==> src/rtl/pll_ctrl_pkg.sv <==
// Purpose: shared types and helpers for the rPLL reconfiguration controller.
//   pll_state_e   : sequencing states of the controller
//   DIV_W         : width of one rPLL divider field
//   mode_width()  : width of a mode index for a given preset count (min 1)
//   cnt_width()   : width of a counter that must hold 0..max_val (min 1)
//   gowin_div_enc : static-style divider value -> Gowin dynamic-select encoding
package pll_ctrl_pkg;

    typedef enum logic [2:0] {
        RESET_HOLD,
        WAIT_LOCK,
        STABLE,
        READY,
        FAIL
    } pll_state_e;

    localparam int unsigned DIV_W = 6;

    function automatic int unsigned mode_width(input int unsigned num_modes);
        return (num_modes <= 1) ? 1 : $clog2(num_modes);
    endfunction

    function automatic int unsigned cnt_width(input int unsigned max_val);
        return (max_val == 0) ? 1 : $clog2(max_val + 1);
    endfunction

    // Dynamic divider inputs take 63 - sel, i.e. the bitwise inverse.
    function automatic logic [DIV_W-1:0] gowin_div_enc(input logic [DIV_W-1:0] sel);
        return ~sel;
    endfunction

endpackage

==> src/rtl/sync_2ff.sv <==
// Purpose: two-flop synchronizer for a single asynchronous level signal.
// Ports:
//   clk : destination clock
//   rst : asynchronous active-high reset, clears both flops
//   d_i : asynchronous input
//   q_o : synchronized output (two destination-clock edges of latency)
module sync_2ff (
    input  logic clk,
    input  logic rst,
    input  logic d_i,
    output logic q_o
);

    logic meta_q;
    logic sync_q;

    always_ff @(posedge clk or posedge rst) begin
        if (rst) begin
            meta_q <= 1'b0;
            sync_q <= 1'b0;
        end else begin
            meta_q <= d_i;
            sync_q <= meta_q;
        end
    end

    assign q_o = sync_q;

endmodule

==> src/rtl/pll_reconfig_ctrl.sv <==
// Purpose: run-time controller for the Gowin rPLL dynamic dividers. Selects one
// of NUM_MODES divider presets and sequences PLL reset, lock acquisition, lock
// debounce and timeout, re-acquiring lock automatically after a lock loss.
// Ports:
//   refclk       : controller clock (PLL reference clock)
//   reset        : asynchronous active-high reset
//   mode_sel     : requested preset index
//   mode_req     : single-cycle request strobe
//   req_err      : one-cycle pulse for an out-of-range request
//   active_mode  : preset currently applied
//   busy         : reset/lock sequence in progress
//   ready        : PLL locked and stable on active_mode
//   fail         : lock timeout, sticky until the next accepted request
//   pll_lock_i   : rPLL lock output (asynchronous)
//   pll_reset_o  : rPLL reset
//   fdiv_o/idiv_o/odsel_o : rPLL dynamic divider inputs
module pll_reconfig_ctrl
    import pll_ctrl_pkg::*;
#(
    parameter int unsigned              NUM_MODES           = 2,
    parameter int unsigned              DEFAULT_MODE        = 0,
    parameter logic [DIV_W*NUM_MODES-1:0] FBDIV_TABLE       = {6'd18, 6'd18},
    parameter logic [DIV_W*NUM_MODES-1:0] IDIV_TABLE        = {6'd5, 6'd5},
    parameter logic [DIV_W*NUM_MODES-1:0] ODIV_TABLE        = {6'd8, 6'd8},
    parameter int unsigned              RESET_CYCLES        = 16,
    parameter int unsigned              LOCK_STABLE_CYCLES  = 256,
    parameter int unsigned              LOCK_TIMEOUT_CYCLES = 65536
) (
    input  logic                               refclk,
    input  logic                               reset,
    input  logic [mode_width(NUM_MODES)-1:0]   mode_sel,
    input  logic                               mode_req,
    output logic                               req_err,
    output logic [mode_width(NUM_MODES)-1:0]   active_mode,
    output logic                               busy,
    output logic                               ready,
    output logic                               fail,
    input  logic                               pll_lock_i,
    output logic                               pll_reset_o,
    output logic [DIV_W-1:0]                   fdiv_o,
    output logic [DIV_W-1:0]                   idiv_o,
    output logic [DIV_W-1:0]                   odsel_o
);

    localparam int unsigned MW    = mode_width(NUM_MODES);
    localparam int unsigned RST_W = cnt_width(RESET_CYCLES);
    localparam int unsigned STB_W = cnt_width(LOCK_STABLE_CYCLES);
    localparam int unsigned TMO_W = cnt_width(LOCK_TIMEOUT_CYCLES);

    // Terminal counts: exit RESET_HOLD after RESET_CYCLES+1 edges in the state,
    // the last stable/timeout cycle is the one where the counter holds N-1.
    localparam logic [RST_W-1:0] RST_LAST = RST_W'(RESET_CYCLES);
    localparam logic [STB_W-1:0] STB_LAST = STB_W'(LOCK_STABLE_CYCLES - 1);
    localparam logic [TMO_W-1:0] TMO_LAST = TMO_W'(LOCK_TIMEOUT_CYCLES - 1);

    localparam logic [MW-1:0]    MODE_RST  = MW'(DEFAULT_MODE);
    localparam logic [DIV_W-1:0] FDIV_RST  = gowin_div_enc(FBDIV_TABLE[DIV_W*DEFAULT_MODE +: DIV_W]);
    localparam logic [DIV_W-1:0] IDIV_RST  = gowin_div_enc(IDIV_TABLE[DIV_W*DEFAULT_MODE +: DIV_W]);
    localparam logic [DIV_W-1:0] ODSEL_RST = ODIV_TABLE[DIV_W*DEFAULT_MODE +: DIV_W];

    pll_state_e         state_q, state_d;
    logic [MW-1:0]      active_mode_q, active_mode_d;
    logic [RST_W-1:0]   rst_cnt_q, rst_cnt_d;
    logic [STB_W-1:0]   stb_cnt_q, stb_cnt_d;
    logic [TMO_W-1:0]   tmo_cnt_q, tmo_cnt_d;
    logic [DIV_W-1:0]   fdiv_q, fdiv_d;
    logic [DIV_W-1:0]   idiv_q, idiv_d;
    logic [DIV_W-1:0]   odsel_q, odsel_d;
    logic               pll_reset_q, pll_reset_d;
    logic               busy_q, busy_d;
    logic               ready_q, ready_d;
    logic               fail_q, fail_d;
    logic               req_err_q, req_err_d;
    logic               lock_c;
    logic               sel_valid_c;
    logic               enter_hold;
    int unsigned        tbl_base;

    // Lock synchronizer into the refclk domain.
    sync_2ff u_lock_sync (
        .clk (refclk),
        .rst (reset),
        .d_i (pll_lock_i),
        .q_o (lock_c)
    );

    assign sel_valid_c = (32'(mode_sel) < NUM_MODES);

    // Next-state, counters and registered-output values.
    always_comb begin
        state_d       = state_q;
        active_mode_d = active_mode_q;
        rst_cnt_d     = rst_cnt_q;
        stb_cnt_d     = stb_cnt_q;
        tmo_cnt_d     = tmo_cnt_q;
        fdiv_d        = fdiv_q;
        idiv_d        = idiv_q;
        odsel_d       = odsel_q;
        req_err_d     = 1'b0;
        enter_hold    = 1'b0;
        tbl_base      = 0;

        if (mode_req && sel_valid_c) begin
            // Accepted request aborts whatever is running, even for the same mode.
            active_mode_d = mode_sel;
            state_d       = RESET_HOLD;
            rst_cnt_d     = '0;
            stb_cnt_d     = '0;
            tmo_cnt_d     = '0;
            enter_hold    = 1'b1;
        end else begin
            req_err_d = mode_req;
            unique case (state_q)
                RESET_HOLD: begin
                    if (rst_cnt_q == RST_LAST) begin
                        state_d   = WAIT_LOCK;
                        tmo_cnt_d = '0;
                    end else begin
                        rst_cnt_d = rst_cnt_q + RST_W'(1);
                    end
                end
                WAIT_LOCK: begin
                    if (lock_c) begin
                        state_d   = STABLE;
                        stb_cnt_d = '0;
                    end else if (tmo_cnt_q >= TMO_LAST) begin
                        state_d = FAIL;
                    end else begin
                        tmo_cnt_d = tmo_cnt_q + TMO_W'(1);
                    end
                end
                STABLE: begin
                    // Timeout budget is shared across glitches, so it is not cleared here.
                    if (!lock_c) begin
                        state_d = WAIT_LOCK;
                    end else if (stb_cnt_q == STB_LAST) begin
                        state_d = READY;
                    end else begin
                        stb_cnt_d = stb_cnt_q + STB_W'(1);
                    end
                end
                READY: begin
                    if (!lock_c) begin
                        state_d    = RESET_HOLD;
                        rst_cnt_d  = '0;
                        stb_cnt_d  = '0;
                        tmo_cnt_d  = '0;
                        enter_hold = 1'b1;
                    end
                end
                FAIL: begin
                    state_d = FAIL;
                end
                default: begin
                    state_d    = RESET_HOLD;
                    rst_cnt_d  = '0;
                    enter_hold = 1'b1;
                end
            endcase
        end

        // Dividers only move on entry to RESET_HOLD, while the PLL is held in reset.
        if (enter_hold) begin
            tbl_base = DIV_W * 32'(active_mode_d);
            fdiv_d   = gowin_div_enc(FBDIV_TABLE[tbl_base +: DIV_W]);
            idiv_d   = gowin_div_enc(IDIV_TABLE[tbl_base +: DIV_W]);
            odsel_d  = ODIV_TABLE[tbl_base +: DIV_W];
        end

        pll_reset_d = (state_d == RESET_HOLD) || (state_d == FAIL);
        busy_d      = (state_d == RESET_HOLD) || (state_d == WAIT_LOCK) || (state_d == STABLE);
        ready_d     = (state_d == READY);
        fail_d      = (state_d == FAIL);
    end

    // State, counters and output registers.
    always_ff @(posedge refclk or posedge reset) begin
        if (reset) begin
            state_q       <= RESET_HOLD;
            active_mode_q <= MODE_RST;
            rst_cnt_q     <= '0;
            stb_cnt_q     <= '0;
            tmo_cnt_q     <= '0;
            fdiv_q        <= FDIV_RST;
            idiv_q        <= IDIV_RST;
            odsel_q       <= ODSEL_RST;
            pll_reset_q   <= 1'b1;
            busy_q        <= 1'b1;
            ready_q       <= 1'b0;
            fail_q        <= 1'b0;
            req_err_q     <= 1'b0;
        end else begin
            state_q       <= state_d;
            active_mode_q <= active_mode_d;
            rst_cnt_q     <= rst_cnt_d;
            stb_cnt_q     <= stb_cnt_d;
            tmo_cnt_q     <= tmo_cnt_d;
            fdiv_q        <= fdiv_d;
            idiv_q        <= idiv_d;
            odsel_q       <= odsel_d;
            pll_reset_q   <= pll_reset_d;
            busy_q        <= busy_d;
            ready_q       <= ready_d;
            fail_q        <= fail_d;
            req_err_q     <= req_err_d;
        end
    end

    assign req_err     = req_err_q;
    assign active_mode = active_mode_q;
    assign busy        = busy_q;
    assign ready       = ready_q;
    assign fail        = fail_q;
    assign pll_reset_o = pll_reset_q;
    assign fdiv_o      = fdiv_q;
    assign idiv_o      = idiv_q;
    assign odsel_o     = odsel_q;

endmodule

==> config.mk <==
export PLATFORM = asap7
export DESIGN_NAME = pll_reconfig_ctrl
export DESIGN_NICKNAME = d
export VERILOG_FILES = /design/src/rtl/pll_ctrl_pkg.sv /design/src/rtl/sync_2ff.sv /design/src/rtl/pll_reconfig_ctrl.sv
export SDC_FILE = /design/constraint.sdc
export NUM_CORES = 1
export LEC_CHECK = 0
export BUFFER_PORTS_ARGS = -buffer_cell BUFx2_ASAP7_75t_R
export CORE_UTILIZATION = 59
export CORNER = TC
export CTS_CLUSTER_SIZE = 16
export DETAILED_ROUTE_END_ITERATION = 8
export PLACE_DENSITY = 0.84
export REMOVE_ABC_BUFFERS = 1
export SYNTH_ARGS = -nofsm -noshare
export SYNTH_HDL_FRONTEND = slang
export SYNTH_SLANG_ARGS = --single-unit
==> constraint.sdc <==
# times in ps, capacitances in fF
create_clock -name refclk -period 350 [get_ports refclk]
set_input_delay 0 -clock refclk [delete_from_list [all_inputs] [get_ports refclk]]
set_output_delay 0 -clock refclk [all_outputs]
set_load 3 [all_outputs]
==> out/qor.log, run 1 <==
[status] result of the run finished, final reports clean
[place] routability-driven placement congestion ratio 0.5352
[power] power density of the placed cells 4916 nW/um^2
[die] DIE HEIGHT 9.656 um
[route] initial DRC count 79
[synthesis] average instance area after synthesis 0.1395 sq um
[sta] crit share post-route 95.20%
[global_route] remaining global-route overflow 0
[global_route] pin count of the biggest net entering global routing 22
[die] I/O pin cnt 29
[sta] count of endpoints failing hold in the final timing report 0
[cells_and_area] area added between synthesis and finish 16.15%
[clocking] clock slew at the register clock pins of the worst setup and hold paths 36 ps
[worst_setup_path] required arrival time at the worst endpoint 387 ps
[cells_and_area] number of standard cells in the final layout excluding fillers 376
[die] Core Region 57.56 sq um
[clocking] Clk Latency, worst-skew pair 55 ps
[worst_setup_path] Crit path buffers/inverters 1
[power] total power consumption of the routed design 0.1975 mW
[sta] Worst slew margin 41.92%
[sta] fin. max-slew vios 0
[power] maximum resistive drop on vdd 1.685 mV
[sta] final period demand of the worst path 333.2 ps
[clocking] clock sink count 40
[die] overall die area 93.24 sq um
[cells_and_area] share of layout cells above drive strength 1 27.19%
[die] initial cell density of the core 60.08%
[cells_and_area] final core utilization 69.78%
[run] count of maximum capacitance violations 0
[global_route] wire length of the first global-routing pass 951 um
[route] length of routed wiring on M2 199 um
[die] Row Count 28
[synthesis] most used standard cell by instance count after synthesis DFFASRHQNx1_ASAP7_75t_R
[place] count of input and output buffers 9
[synthesis] count of unique library cells instantiated by Yosys 34
[synthesis] Mapped Area 34.58 sq um
[worst_setup_path] cell type with the highest occurrence count on the critical path OR3x1_ASAP7_75t_R
[hold_path] HP Class in2async
[worst_setup_path] critical path start-end classification reg2reg
[synthesis] main area contributors after synthesis DFFASRHQNx1_ASAP7_75t_R (44%), OAI21x1_ASAP7_75t_R (6.7%), BUFx2_ASAP7_75t_R (4.6%)
[route] routed length on M3 287 um
[global_route] Total Routing Usage GR 8.111%
[synthesis] synth warn 1
[die] Die Span X 9.656 um
[sta] total negative setup slack 0 ps
[cells_and_area] final antenna diode count 0
[worst_setup_path] delay-heaviest family, CP simple AND/OR/NAND/NOR gates
[sta] highest clock rate 3001 MHz
[worst_setup_path] Largest stage delay, worst path 89 ps
[synthesis] share of Yosys cell area claimed by the top area cell type 43.84%
[clocking] Resize count post-CTS 0
[clocking] number of buffers added by the clock tree synthesis step 5
[worst_setup_path] data arrival at the endpoint of the critical path 371 ps
[route] detailed-route DRC error count 0
[sta] Hold Worst Slack 0.5324 ps
[worst_setup_path] Worst Setup Start Kind flip-flop
[route] number of nets with antenna violations after detailed routing 0
[clocking] Clock Tree Root BUFx2_ASAP7_75t_R
[route] iteration count of the initial detailed-routing pass 3
[place] placed insts 359
[worst_setup_path] Worst Path Max Fanout 13
[clocking] clock tree from TritonCTS built
[synthesis] post-synthesis instance total 248
[route] Avg Vias per Cell 6.511
[clocking] maximum number of buffers from clock root to sink 2
[synthesis] ys async rst share 100.0%
[route] total routed wirelength 569 um
[synthesis] ys flop type DFFASRHQNx1_ASAP7_75t_R
[synthesis] leading post-synthesis cells by instance count DFFASRHQNx1_ASAP7_75t_R (40), INVx1_ASAP7_75t_R (24), BUFx2_ASAP7_75t_R (22), OAI21x1_ASAP7_75t_R (20), AO21x1_ASAP7_75t_R (15)
[worst_setup_path] Crit. End Element flip-flop
[synthesis] register bit total from synthesis 40
[route] mean routed wirelength per cell 1.513 um
[power] static leakage 28.53 nW
[worst_setup_path] cell at the slowest stage of the critical path DFFASRHQNx1_ASAP7_75t_R
[sta] Worst Tran Pin Value 185.9 ps
[cells_and_area] # nets final 324
[worst_setup_path] internal reg-to-reg setup slack 17 ps
[sta] unrepaired setup endpoints after global routing no
[synthesis] sequential fraction of the synthesis area 43.84%
[worst_setup_path] worst path cell trace AND4x1 -> AND5x1 -> OR3x1 -> OAI21x1 -> BUFx3 -> OR3x1 -> AOI21x1
[place] estimated wirelength of the detail-placed design 420.9 um
[global_route] number of global-route vias before repair 2,188
[synthesis] top cell type by total area after synthesis DFFASRHQNx1_ASAP7_75t_R
[sta] final-report setup violation count 0
[sta] worst clock skew 5.574 ps
[route] DR vias 2,448
[clocking] H-tree depth 2
[route] M4 wire length 59 um
stage by stage:
stage	area (sq um)	worst slack, ps
after global routing	40.17	5.659
after CTS	40.17	17.87
after floorplan	34.72	-15.67
after detailed placement	38.72	20.07
after global placement	38.72	23.98
final	40.17	16.80
worst reg2reg max path, delay by kind of cell (launching register included):
family | cells | stage delay [ps]
simple gates | 4 | 157
buf+inv | 1 | 35
flops | 1 | 89
compound gates | 2 | 35
layout make-up:
cell class              instances  area, sq um
fillers                       287        17.39
multi-input cells             151        15.86
inverters                      25        1.108
repair buffers                 37        3.033
flip-flops and latches         40        15.16
well taps                      56        1.633
tie cells                      59        2.581
clock buffers                   7       0.7144
clock inverters                 1      0.07290
kinds of logic (layout without fill, tap and decap cells):
family          Yosys count  in the layout  share of synthesized area (%)
buf+inv                  55             70                          10.03
compound gates           65             65                          20.66
other cells               2             59                         0.2530
simple gates             85             85                          24.75
xor+xnor                  1              1                         0.4637
flops                    40             40                          43.84
metal layers:
layer  vias up  part of all wire [%]  global-route usage [%]
M3         149                    50                   15.89
M5           0                   4.0                   3.122
M7           -                     0                       0
M1         932                     -                       -
M6           0                     0                       0
M2        1339                    35                   18.18
M4          28                    10                   2.630
layout by cell type (no fill, tap or decap):
cell type / Yosys / layout
INVx2_ASAP7_75t_R: 1 / 1
AND4x1_ASAP7_75t_R: 7 / 7
AOI21x1_ASAP7_75t_R: 5 / 5
TIELOx1_ASAP7_75t_R: 1 / 10
OAI21x1_ASAP7_75t_R: 20 / 20
AND2x2_ASAP7_75t_R: 6 / 6
BUFx8_ASAP7_75t_R: 0 / 2
OR5x1_ASAP7_75t_R: 2 / 2
BUFx6f_ASAP7_75t_R: 1 / 1
XNOR2x2_ASAP7_75t_R: 1 / 1
OR3x1_ASAP7_75t_R: 13 / 13
NOR2x2_ASAP7_75t_R: 1 / 1
OA211x2_ASAP7_75t_R: 8 / 8
OR2x2_ASAP7_75t_R: 4 / 4
AO221x1_ASAP7_75t_R: 1 / 1
NAND2x1_ASAP7_75t_R: 11 / 11
BUFx2_ASAP7_75t_R: 22 / 23
BUFx3_ASAP7_75t_R: 7 / 18
AO221x2_ASAP7_75t_R: 2 / 2
INVx1_ASAP7_75t_R: 24 / 24
OR5x2_ASAP7_75t_R: 1 / 1
OR2x4_ASAP7_75t_R: 1 / 1
TIEHIx1_ASAP7_75t_R: 1 / 49
OR4x2_ASAP7_75t_R: 3 / 3
AO21x1_ASAP7_75t_R: 15 / 15
OAI22x1_ASAP7_75t_R: 2 / 2
NAND3x2_ASAP7_75t_R: 1 / 1
NOR3x1_ASAP7_75t_R: 4 / 4
DFFASRHQNx1_ASAP7_75t_R: 40 / 40
INVx3_ASAP7_75t_R: 0 / 1
AND3x1_ASAP7_75t_R: 7 / 7
AND5x1_ASAP7_75t_R: 3 / 3
NOR2x1_ASAP7_75t_R: 11 / 11
AND4x2_ASAP7_75t_R: 1 / 1
OA21x2_ASAP7_75t_R: 12 / 12
OR4x1_ASAP7_75t_R: 9 / 9
worst paths after layout:
| path | start | to | cells past startpoint |
|---|---|---|---|
| worst min register to register | u_lock_sync.meta_q$_DFF_PP0_ | u_lock_sync.q_o$_DFF_PP0_ | 1 |
| worst min-delay path | reset | tmo_cnt_q[12]$_DFFE_PP0P_ | 3 |
| max in group asynchronous | reset | rst_cnt_q[3]$_DFFE_PP0P_ | 4 |
| worst max register to register | state_q[0]$_DFF_PP0_ | tmo_cnt_q[9]$_DFFE_PP0P_ | 7 |
| worst max-delay path | state_q[0]$_DFF_PP0_ | tmo_cnt_q[9]$_DFFE_PP0P_ | 7 |
| min in group refclk | pll_lock_i | u_lock_sync.meta_q$_DFF_PP0_ | 5 |
power breakdown:
group	internal [mW]	switching [mW]
Combinational	0.0107	0.0203
Sequential	0.0831	0.00352
Clock	0.0348	0.0450
flip-flops by register name, summed over array words and instances, names as in the netlist:
signal and flops:
tmo_cnt_q 17, ready 1, u_lock_sync.q_o 1, busy 1, u_lock_sync.meta_q 1, rst_cnt_q 5, active_mode 1, stb_cnt_q 9
fail 1, state_q 2, pll_reset_o 1
repair_timing:
item	4_1_cts	5_1_grt
hold endpoints to repair	23	0
setup buffers	0	0
hold buffers	9	0
Power figures use the tool's default switching activity.
==> run 2, diff against run 1 <==
Settings changed: CTS_BUF_LIST set to BUFx4_ASAP7_75t_R BUFx8_ASAP7_75t_R BUFx16f_ASAP7_75t_R.
==> run 2 against run 1 <==
Critical path type unchanged; fmax up 1.0%; clock skew down 1.4 ps; largest power group is now the clock network; non-clock buffer count unchanged; clock power up 14%; sequential cell count unchanged; critical path depth unchanged; critical endpoint unchanged; register-to-register slack better by 3 ps; sequential share of layout area down 0.14 points; total power up 5.8%; wire length down 0.88%; utilization up 0.25 points.
==> out/qor.log, run 2 (same netlist as run 1, synthesis figures left out) <==
[status] result of the run finished, final reports clean
[sta] count of endpoints failing hold in the final timing report 0 [unchanged]
[clocking] Clk Latency, worst-skew pair 57 ps [+2 ps]
[place] count of input and output buffers 9 [unchanged]
[clocking] maximum number of buffers from clock root to sink 2 [unchanged]
[clocking] H-tree depth 2 [unchanged]
[route] initial DRC count 65 [-18%]
[cells_and_area] # nets final 324 [unchanged]
[clocking] clock sink count 40 [unchanged]
[die] initial cell density of the core 60.08% [unchanged]
[sta] Worst Tran Pin Value 187.0 ps [+1.136 ps]
[sta] fin. max-slew vios 0 [unchanged]
[clocking] clock slew at the register clock pins of the worst setup and hold paths 23 ps [-13 ps]
[cells_and_area] final core utilization 70.04% [+0.25 points]
[power] maximum resistive drop on vdd 1.858 mV [+10%]
[die] Die Span X 9.656 um [unchanged]
[cells_and_area] top library cells by usage in the layout, fill and taps aside TIEHIx1_ASAP7_75t_R (49), DFFASRHQNx1_ASAP7_75t_R (40), INVx1_ASAP7_75t_R (24), OAI21x1_ASAP7_75t_R (20)
[route] total routed wirelength 564 um [-0.88%]
[sta] Worst slew margin 41.56% [-0.35 points]
[sta] worst clock skew 4.151 ps [-1.423 ps]
[sta] unrepaired setup endpoints after global routing no
[sta] total negative setup slack 0 ps [unchanged]
[global_route] pin count of the biggest net entering global routing 22 [unchanged]
[route] number of nets with antenna violations after detailed routing 0 [unchanged]
[die] DIE HEIGHT 9.656 um [unchanged]
[worst_setup_path] cell at the slowest stage of the critical path DFFASRHQNx1_ASAP7_75t_R
[route] DR vias 2,475 [+1.1%]
[sta] final-report setup violation count 0 [unchanged]
[power] total power consumption of the routed design 0.2089 mW [+5.8%]
[sta] final period demand of the worst path 329.9 ps [-3.321 ps]
[run] count of maximum capacitance violations 0 [unchanged]
[place] pre-CTS setup slack 20.07 ps [unchanged]
[place] routability-driven placement congestion ratio 0.5352 [unchanged]
[global_route] wire length of the first global-routing pass 941 um [-1.1%]
[route] mean routed wirelength per cell 1.500 um [-0.88%]
[cells_and_area] area of all placed cells without fillers 40.31 sq um [+0.36%]
[route] detailed-route DRC error count 0 [unchanged]
[die] Core Region 57.56 sq um [unchanged]
[worst_setup_path] worst path cell trace AND4x1 -> AND5x1 -> OR3x1 -> OAI21x1 -> BUFx3 -> OR3x1 -> AOI21x1
[sta] highest clock rate 3031 MHz [+1.0%]
[worst_setup_path] cell type with the highest occurrence count on the critical path OR3x1_ASAP7_75t_R
[place] cell area after placement 38.72 sq um [unchanged]
[die] I/O pin cnt 29 [unchanged]
[worst_setup_path] required arrival time at the worst endpoint 390 ps [+2 ps]
[worst_setup_path] Worst Path Max Fanout 13 [unchanged]
[clocking] number of buffers added by the clock tree synthesis step 5 [unchanged]
[place] placed insts 359 [unchanged]
[cells_and_area] final antenna diode count 0 [unchanged]
[cells_and_area] largest registers in the final layout tmo_cnt_q (17), stb_cnt_q (9), rst_cnt_q (5)
[clocking] number of buffers inserted by post-CTS setup repair 0 [unchanged]
[cells_and_area] commonest non-fill, non-tap cell in the layout TIEHIx1_ASAP7_75t_R
[clocking] clock tree from TritonCTS built
[power] static leakage 28.79 nW [+0.90%]
[cells_and_area] area added between synthesis and finish 16.57%
[cells_and_area] sequential cell area 15.16 sq um [unchanged]
[cells_and_area] register with the most flip-flops tmo_cnt_q
[worst_setup_path] Largest stage delay, worst path 85 ps [-4 ps]
[hold_path] HP Class in2async
[worst_setup_path] data arrival at the endpoint of the critical path 370 ps [about the same]
[global_route] Total Routing Usage GR 8.039% [-0.072 points]
[clocking] Resize count post-CTS 0 [unchanged]
[worst_setup_path] Crit. End Element flip-flop
[route] iteration count of the initial detailed-routing pass 3 [unchanged]
[cells_and_area] share of layout cells above drive strength 1 27.19% [unchanged]
[sta] crit share post-route 94.25% [-0.95 points]
[cells_and_area] fill cell total of the finished layout 289 [+0.70%]
[route] Avg Vias per Cell 6.582 [+1.1%]
[worst_setup_path] critical path start-end classification reg2reg
[die] overall die area 93.24 sq um [unchanged]
[power] power density of the placed cells 5181 nW/um^2 [+5.4%]
[worst_setup_path] Worst Setup Start Kind flip-flop
[place] estimated wirelength of the detail-placed design 420.9 um [unchanged]
[global_route] number of global-route vias before repair 2,184 [-0.18%]
[cells_and_area] Largest register FFs 17 [unchanged]
[clocking] Clock Tree Root BUFx4_ASAP7_75t_R
[sta] Hold Worst Slack 0.1814 ps [-0.3510 ps]
[cells_and_area] multi-input logic area 15.86 sq um [unchanged]
[cells_and_area] number of standard cells in the final layout excluding fillers 376 [unchanged]
[sta] post-route setup slack 20.12 ps [+3.321 ps]
[global_route] remaining global-route overflow 0 [unchanged]
[die] Row Count 28 [unchanged]
[clocking] hold buffer count at cts 9 [unchanged]
-- run 2: cell types whose count changed in the layout (fill, tap and decap cells not counted) --
cell | before | now
BUFx2_ASAP7_75t_R | 23 | 18
BUFx4_ASAP7_75t_R | 0 | 5
-- run 2: area by class of cell --
cell class	count	area share, %
sequential	40	37.61
inverter	25	2.749
tie	59	6.401
multi-input combinational	151	39.35
clock inverter	1	0.1808
tap	56	4.051
timing repair buffer	37	7.523
clock buffer	7	2.134
-- run 2: per-layer routing --
metal  wire (um)  part of all wire (%)  global-route usage (%)  vias to the layer above
M1             -                     -                       -                      932
M3           278                    49                   15.40                      154
M4            60                    11                   2.766                       26
M2           200                    35                   18.18                     1363
M5            24                   4.3                   3.217                        0
M6             0                     0                       0                        0
M7             0                     0                       0                        -
-- run 2: worst max-delay path, delay by kind of cell (launching register included) --
kind | cells | cell delay, ps
AND/OR/NAND/NOR | 4 | 155
flip-flops | 1 | 85
AO/OA/AOI/OAI | 2 | 35
buffers and inverters | 1 | 36
-- run 2: worst paths after layout --
check,startpoint,endpoint,slack (ps),depth (start not counted)
hold reg to reg,u_lock_sync.meta_q$_DFF_PP0_,u_lock_sync.q_o$_DFF_PP0_,46,1
hold / removal,reset,tmo_cnt_q[12]$_DFFE_PP0P_,0.2,3
setup reg to reg,state_q[0]$_DFF_PP0_,tmo_cnt_q[9]$_DFFE_PP0P_,20,7
setup / recovery,state_q[0]$_DFF_PP0_,tmo_cnt_q[9]$_DFFE_PP0P_,20,7
max in group asynchronous,reset,rst_cnt_q[1]$_DFFE_PP0P_,257,4
min in group refclk,mode_req,state_q[1]$_DFF_PP0_,8,4
-- run 2: where the power goes --
group          internal (mW)  total [mW]  switching, mW
clock                 0.0460      0.0908         0.0448
combinational         0.0107      0.0310         0.0202
sequential            0.0836      0.0871        0.00352
==> run 3, diff against run 2 <==
Settings changed: CORE_UTILIZATION 59 to 40, PLACE_DENSITY 0.84 to 0.62.
==> run 3 against run 2 <==
Die area increased by 37%; wire length increased by 3.0%; sequential share of layout area increased by 0.26 points; hold slack improved by 11 ps.
==> out/qor.log, run 3 (same netlist as run 1, synthesis figures left out) <==
[status] result of the run finished, final reports clean
[die] Core Region 84.77 sq um [+47%]
[route] M4 wire length 41 um [-32%]
[run] count of maximum capacitance violations 0 [unchanged]
[place] placed insts 366 [+1.9%]
[global_route] Total Routing Usage GR 5.886% [-2.2 points]
[power] static leakage 27.66 nW [-3.9%]
[cells_and_area] # nets final 320 [-1.2%]
[route] iteration count of the initial detailed-routing pass 3 [unchanged]
[place] routability-driven placement congestion ratio 0.5816 [+8.7%]
[worst_setup_path] Worst Path Max Fanout 7 [-6]
[route] detailed-route DRC error count 0 [unchanged]
[clocking] Clk Latency, worst-skew pair 55 ps [-2 ps]
[global_route] wire length of the first global-routing pass 977 um [+3.8%]
[cells_and_area] area of all placed cells without fillers 40.04 sq um [-0.69%]
[cells_and_area] top library cells by usage in the layout, fill and taps aside TIEHIx1_ASAP7_75t_R (49), DFFASRHQNx1_ASAP7_75t_R (40), INVx1_ASAP7_75t_R (24), OAI21x1_ASAP7_75t_R (20), BUFx2_ASAP7_75t_R (19)
[die] overall die area 127.6 sq um [+37%]
[worst_setup_path] data arrival at the endpoint of the critical path 365 ps [-4 ps]
[route] number of nets with antenna violations after detailed routing 0 [unchanged]
[clocking] number of buffers added by the clock tree synthesis step 5 [unchanged]
[worst_setup_path] required arrival time at the worst endpoint 388 ps [-2 ps]
[sta] Worst Tran Pin Value 123.4 ps [-63.63 ps]
[worst_setup_path] Crit path buffers/inverters 2 [+1]
[power] power density of the placed cells 4771 nW/um^2 [-7.9%]
[die] Die Span X 11.30 um [+17%]
[clocking] Clock Tree Root BUFx4_ASAP7_75t_R
[sta] final period demand of the worst path 327.3 ps [-2.578 ps]
[route] length of routed wiring on M2 229 um [+14%]
[global_route] number of global-route vias before repair 2,188 [+0.18%]
[sta] unrepaired setup endpoints after global routing no
[hold_path] HP Class in2reg
[cells_and_area] final antenna diode count 0 [unchanged]
[sta] total negative setup slack 0 ps [unchanged]
[worst_setup_path] Worst Setup Start Kind flip-flop
[global_route] pin count of the biggest net entering global routing 41 [+86%]
[clocking] clock sink count 40 [unchanged]
[clocking] clock slew at the register clock pins of the worst setup and hold paths 22 ps [about the same]
[clocking] clock tree from TritonCTS built
[sta] fin. max-slew vios 0 [unchanged]
[die] initial cell density of the core 40.80% [-19 points]
[worst_setup_path] critical path start-end classification reg2reg
[worst_setup_path] cell at the slowest stage of the critical path DFFASRHQNx1_ASAP7_75t_R
[cells_and_area] largest registers in the final layout tmo_cnt_q (17), stb_cnt_q (9), rst_cnt_q (5)
[sta] worst clock skew 3.195 ps [-0.9561 ps]
[place] count of input and output buffers 9 [unchanged]
[die] DIE HEIGHT 11.30 um [+17%]
[cells_and_area] commonest non-fill, non-tap cell in the layout TIEHIx1_ASAP7_75t_R
[place] estimated wirelength of the detail-placed design 428.3 um [+1.8%]
[route] mean routed wirelength per cell 1.517 um [+1.1%]
[route] DR vias 2,369 [-4.3%]
[global_route] remaining global-route overflow 0 [unchanged]
[cells_and_area] area added between synthesis and finish 15.77%
[die] Row Count 34 [+21%]
[die] I/O pin cnt 29 [unchanged]
[sta] highest clock rate 3055 MHz [+0.79%]
[route] initial DRC count 52 [-20%]
[sta] final-report setup violation count 0 [unchanged]
[route] Avg Vias per Cell 6.185 [-6.0%]
[worst_setup_path] delay-heaviest family, CP compound AO/OA/AOI/OAI gates
[cells_and_area] share of layout cells above drive strength 1 26.03% [-1.2 points]
[place] cell area after placement 38.64 sq um [-0.23%]
[sta] Worst slew margin 61.45% [+20 points]
[worst_setup_path] Crit. End Element flip-flop
[route] routed length on M3 285 um [+2.5%]
[sta] count of endpoints failing hold in the final timing report 0 [unchanged]
[worst_setup_path] worst path cell trace BUFx3 -> INVx2 -> OR4x2 -> AO21x1 -> OA211x2 -> NAND3x2 -> AO221x2
[cells_and_area] register with the most flip-flops tmo_cnt_q
[sta] crit share post-route 93.51% [-0.74 points]
[clocking] maximum number of buffers from clock root to sink 2 [unchanged]
[cells_and_area] number of standard cells in the final layout excluding fillers 383 [+1.9%]
[cells_and_area] Largest register FFs 17 [unchanged]
[clocking] H-tree depth 2 [unchanged]
[worst_setup_path] Largest stage delay, worst path 61 ps [-24 ps]
[route] total routed wirelength 581 um [+3.0%]
[power] maximum resistive drop on vdd 1.185 mV [-36%]
[run 3: routing by layer]
| metal | share of wire [%] | vias to the layer above | global-route usage (%) |
|---|---|---|---|
| M7 | 0 | - | 0 |
| M6 | 0 | 0 | 0 |
| M5 | 4.1 | 0 | 1.977 |
| M4 | 7.1 | 28 | 1.679 |
| M3 | 49 | 117 | 11.27 |
| M2 | 39 | 1301 | 14.01 |
| M1 | - | 923 | - |
[run 3: worst reg2reg max path, delay by kind of cell (launching register included)]
kind,cells,stage delay [ps]
buffers and inverters,2,46
AOI/OAI and AO/OA,3,117
DFF,1,61
and+or+nand+nor,2,86
[run 3: power breakdown]
part	switching [mW]	internal, mW	leakage [nW]
sequential	0.00340	0.0836	5.95
clock	0.0416	0.0317	0.767
combinational	0.0202	0.0104	20.9
[run 3: area by class of cell]
cell class / instances / area [sq um]
Fill cell: 463 / 44.73
Multi-Input combinational cell: 151 / 15.86
Sequential cell: 40 / 15.16
Timing Repair Buffer: 33 / 2.668
Tie cell: 59 / 2.581
Tap cell: 68 / 1.983
Inverter: 25 / 1.108
Clock buffer: 6 / 0.6124
Clock inverter: 1 / 0.05832
[run 3: final timing paths]
kind,start,end,slack (ps),depth (start not counted)
worst max-delay path,fail$_DFF_PP0_,rst_cnt_q[2]$_DFFE_PP0P_,23,7
max in group asynchronous,reset,busy$_DFF_PP1_,271,5
min in group asynchronous,reset,u_lock_sync.q_o$_DFF_PP0_,16,5
worst min-delay path,pll_lock_i,u_lock_sync.meta_q$_DFF_PP0_,11,5
worst max register to register,fail$_DFF_PP0_,rst_cnt_q[2]$_DFFE_PP0P_,23,7
worst min register to register,u_lock_sync.meta_q$_DFF_PP0_,u_lock_sync.q_o$_DFF_PP0_,44,1
[run 3: stage by stage]
stage | total power [mW] | utilization (%) | worst slack (ps) | hold WS, ps
floorplan | 0.1124 | - | -15.67 | -10.38
global placement | 0.1178 | 45.58 | 29.64 | 5.722
detailed placement | 0.1181 | 45.58 | 28.29 | 5.536
CTS | 0.1927 | 47.23 | 23.62 | 9.775
global route | 0.1990 | 47.23 | 16.22 | 9.141
finish | 0.1910 | 47.23 | 22.70 | 11.44
[run 3: what timing repair did]
action / 4_1_cts / 5_1_grt
endpoints found under the hold margin: 42 / 0
setup buffers: 0 / 0
hold buffers: 10 / 0
resized for setup: 0 / 0
endpoints found under the setup margin: 0 / 0
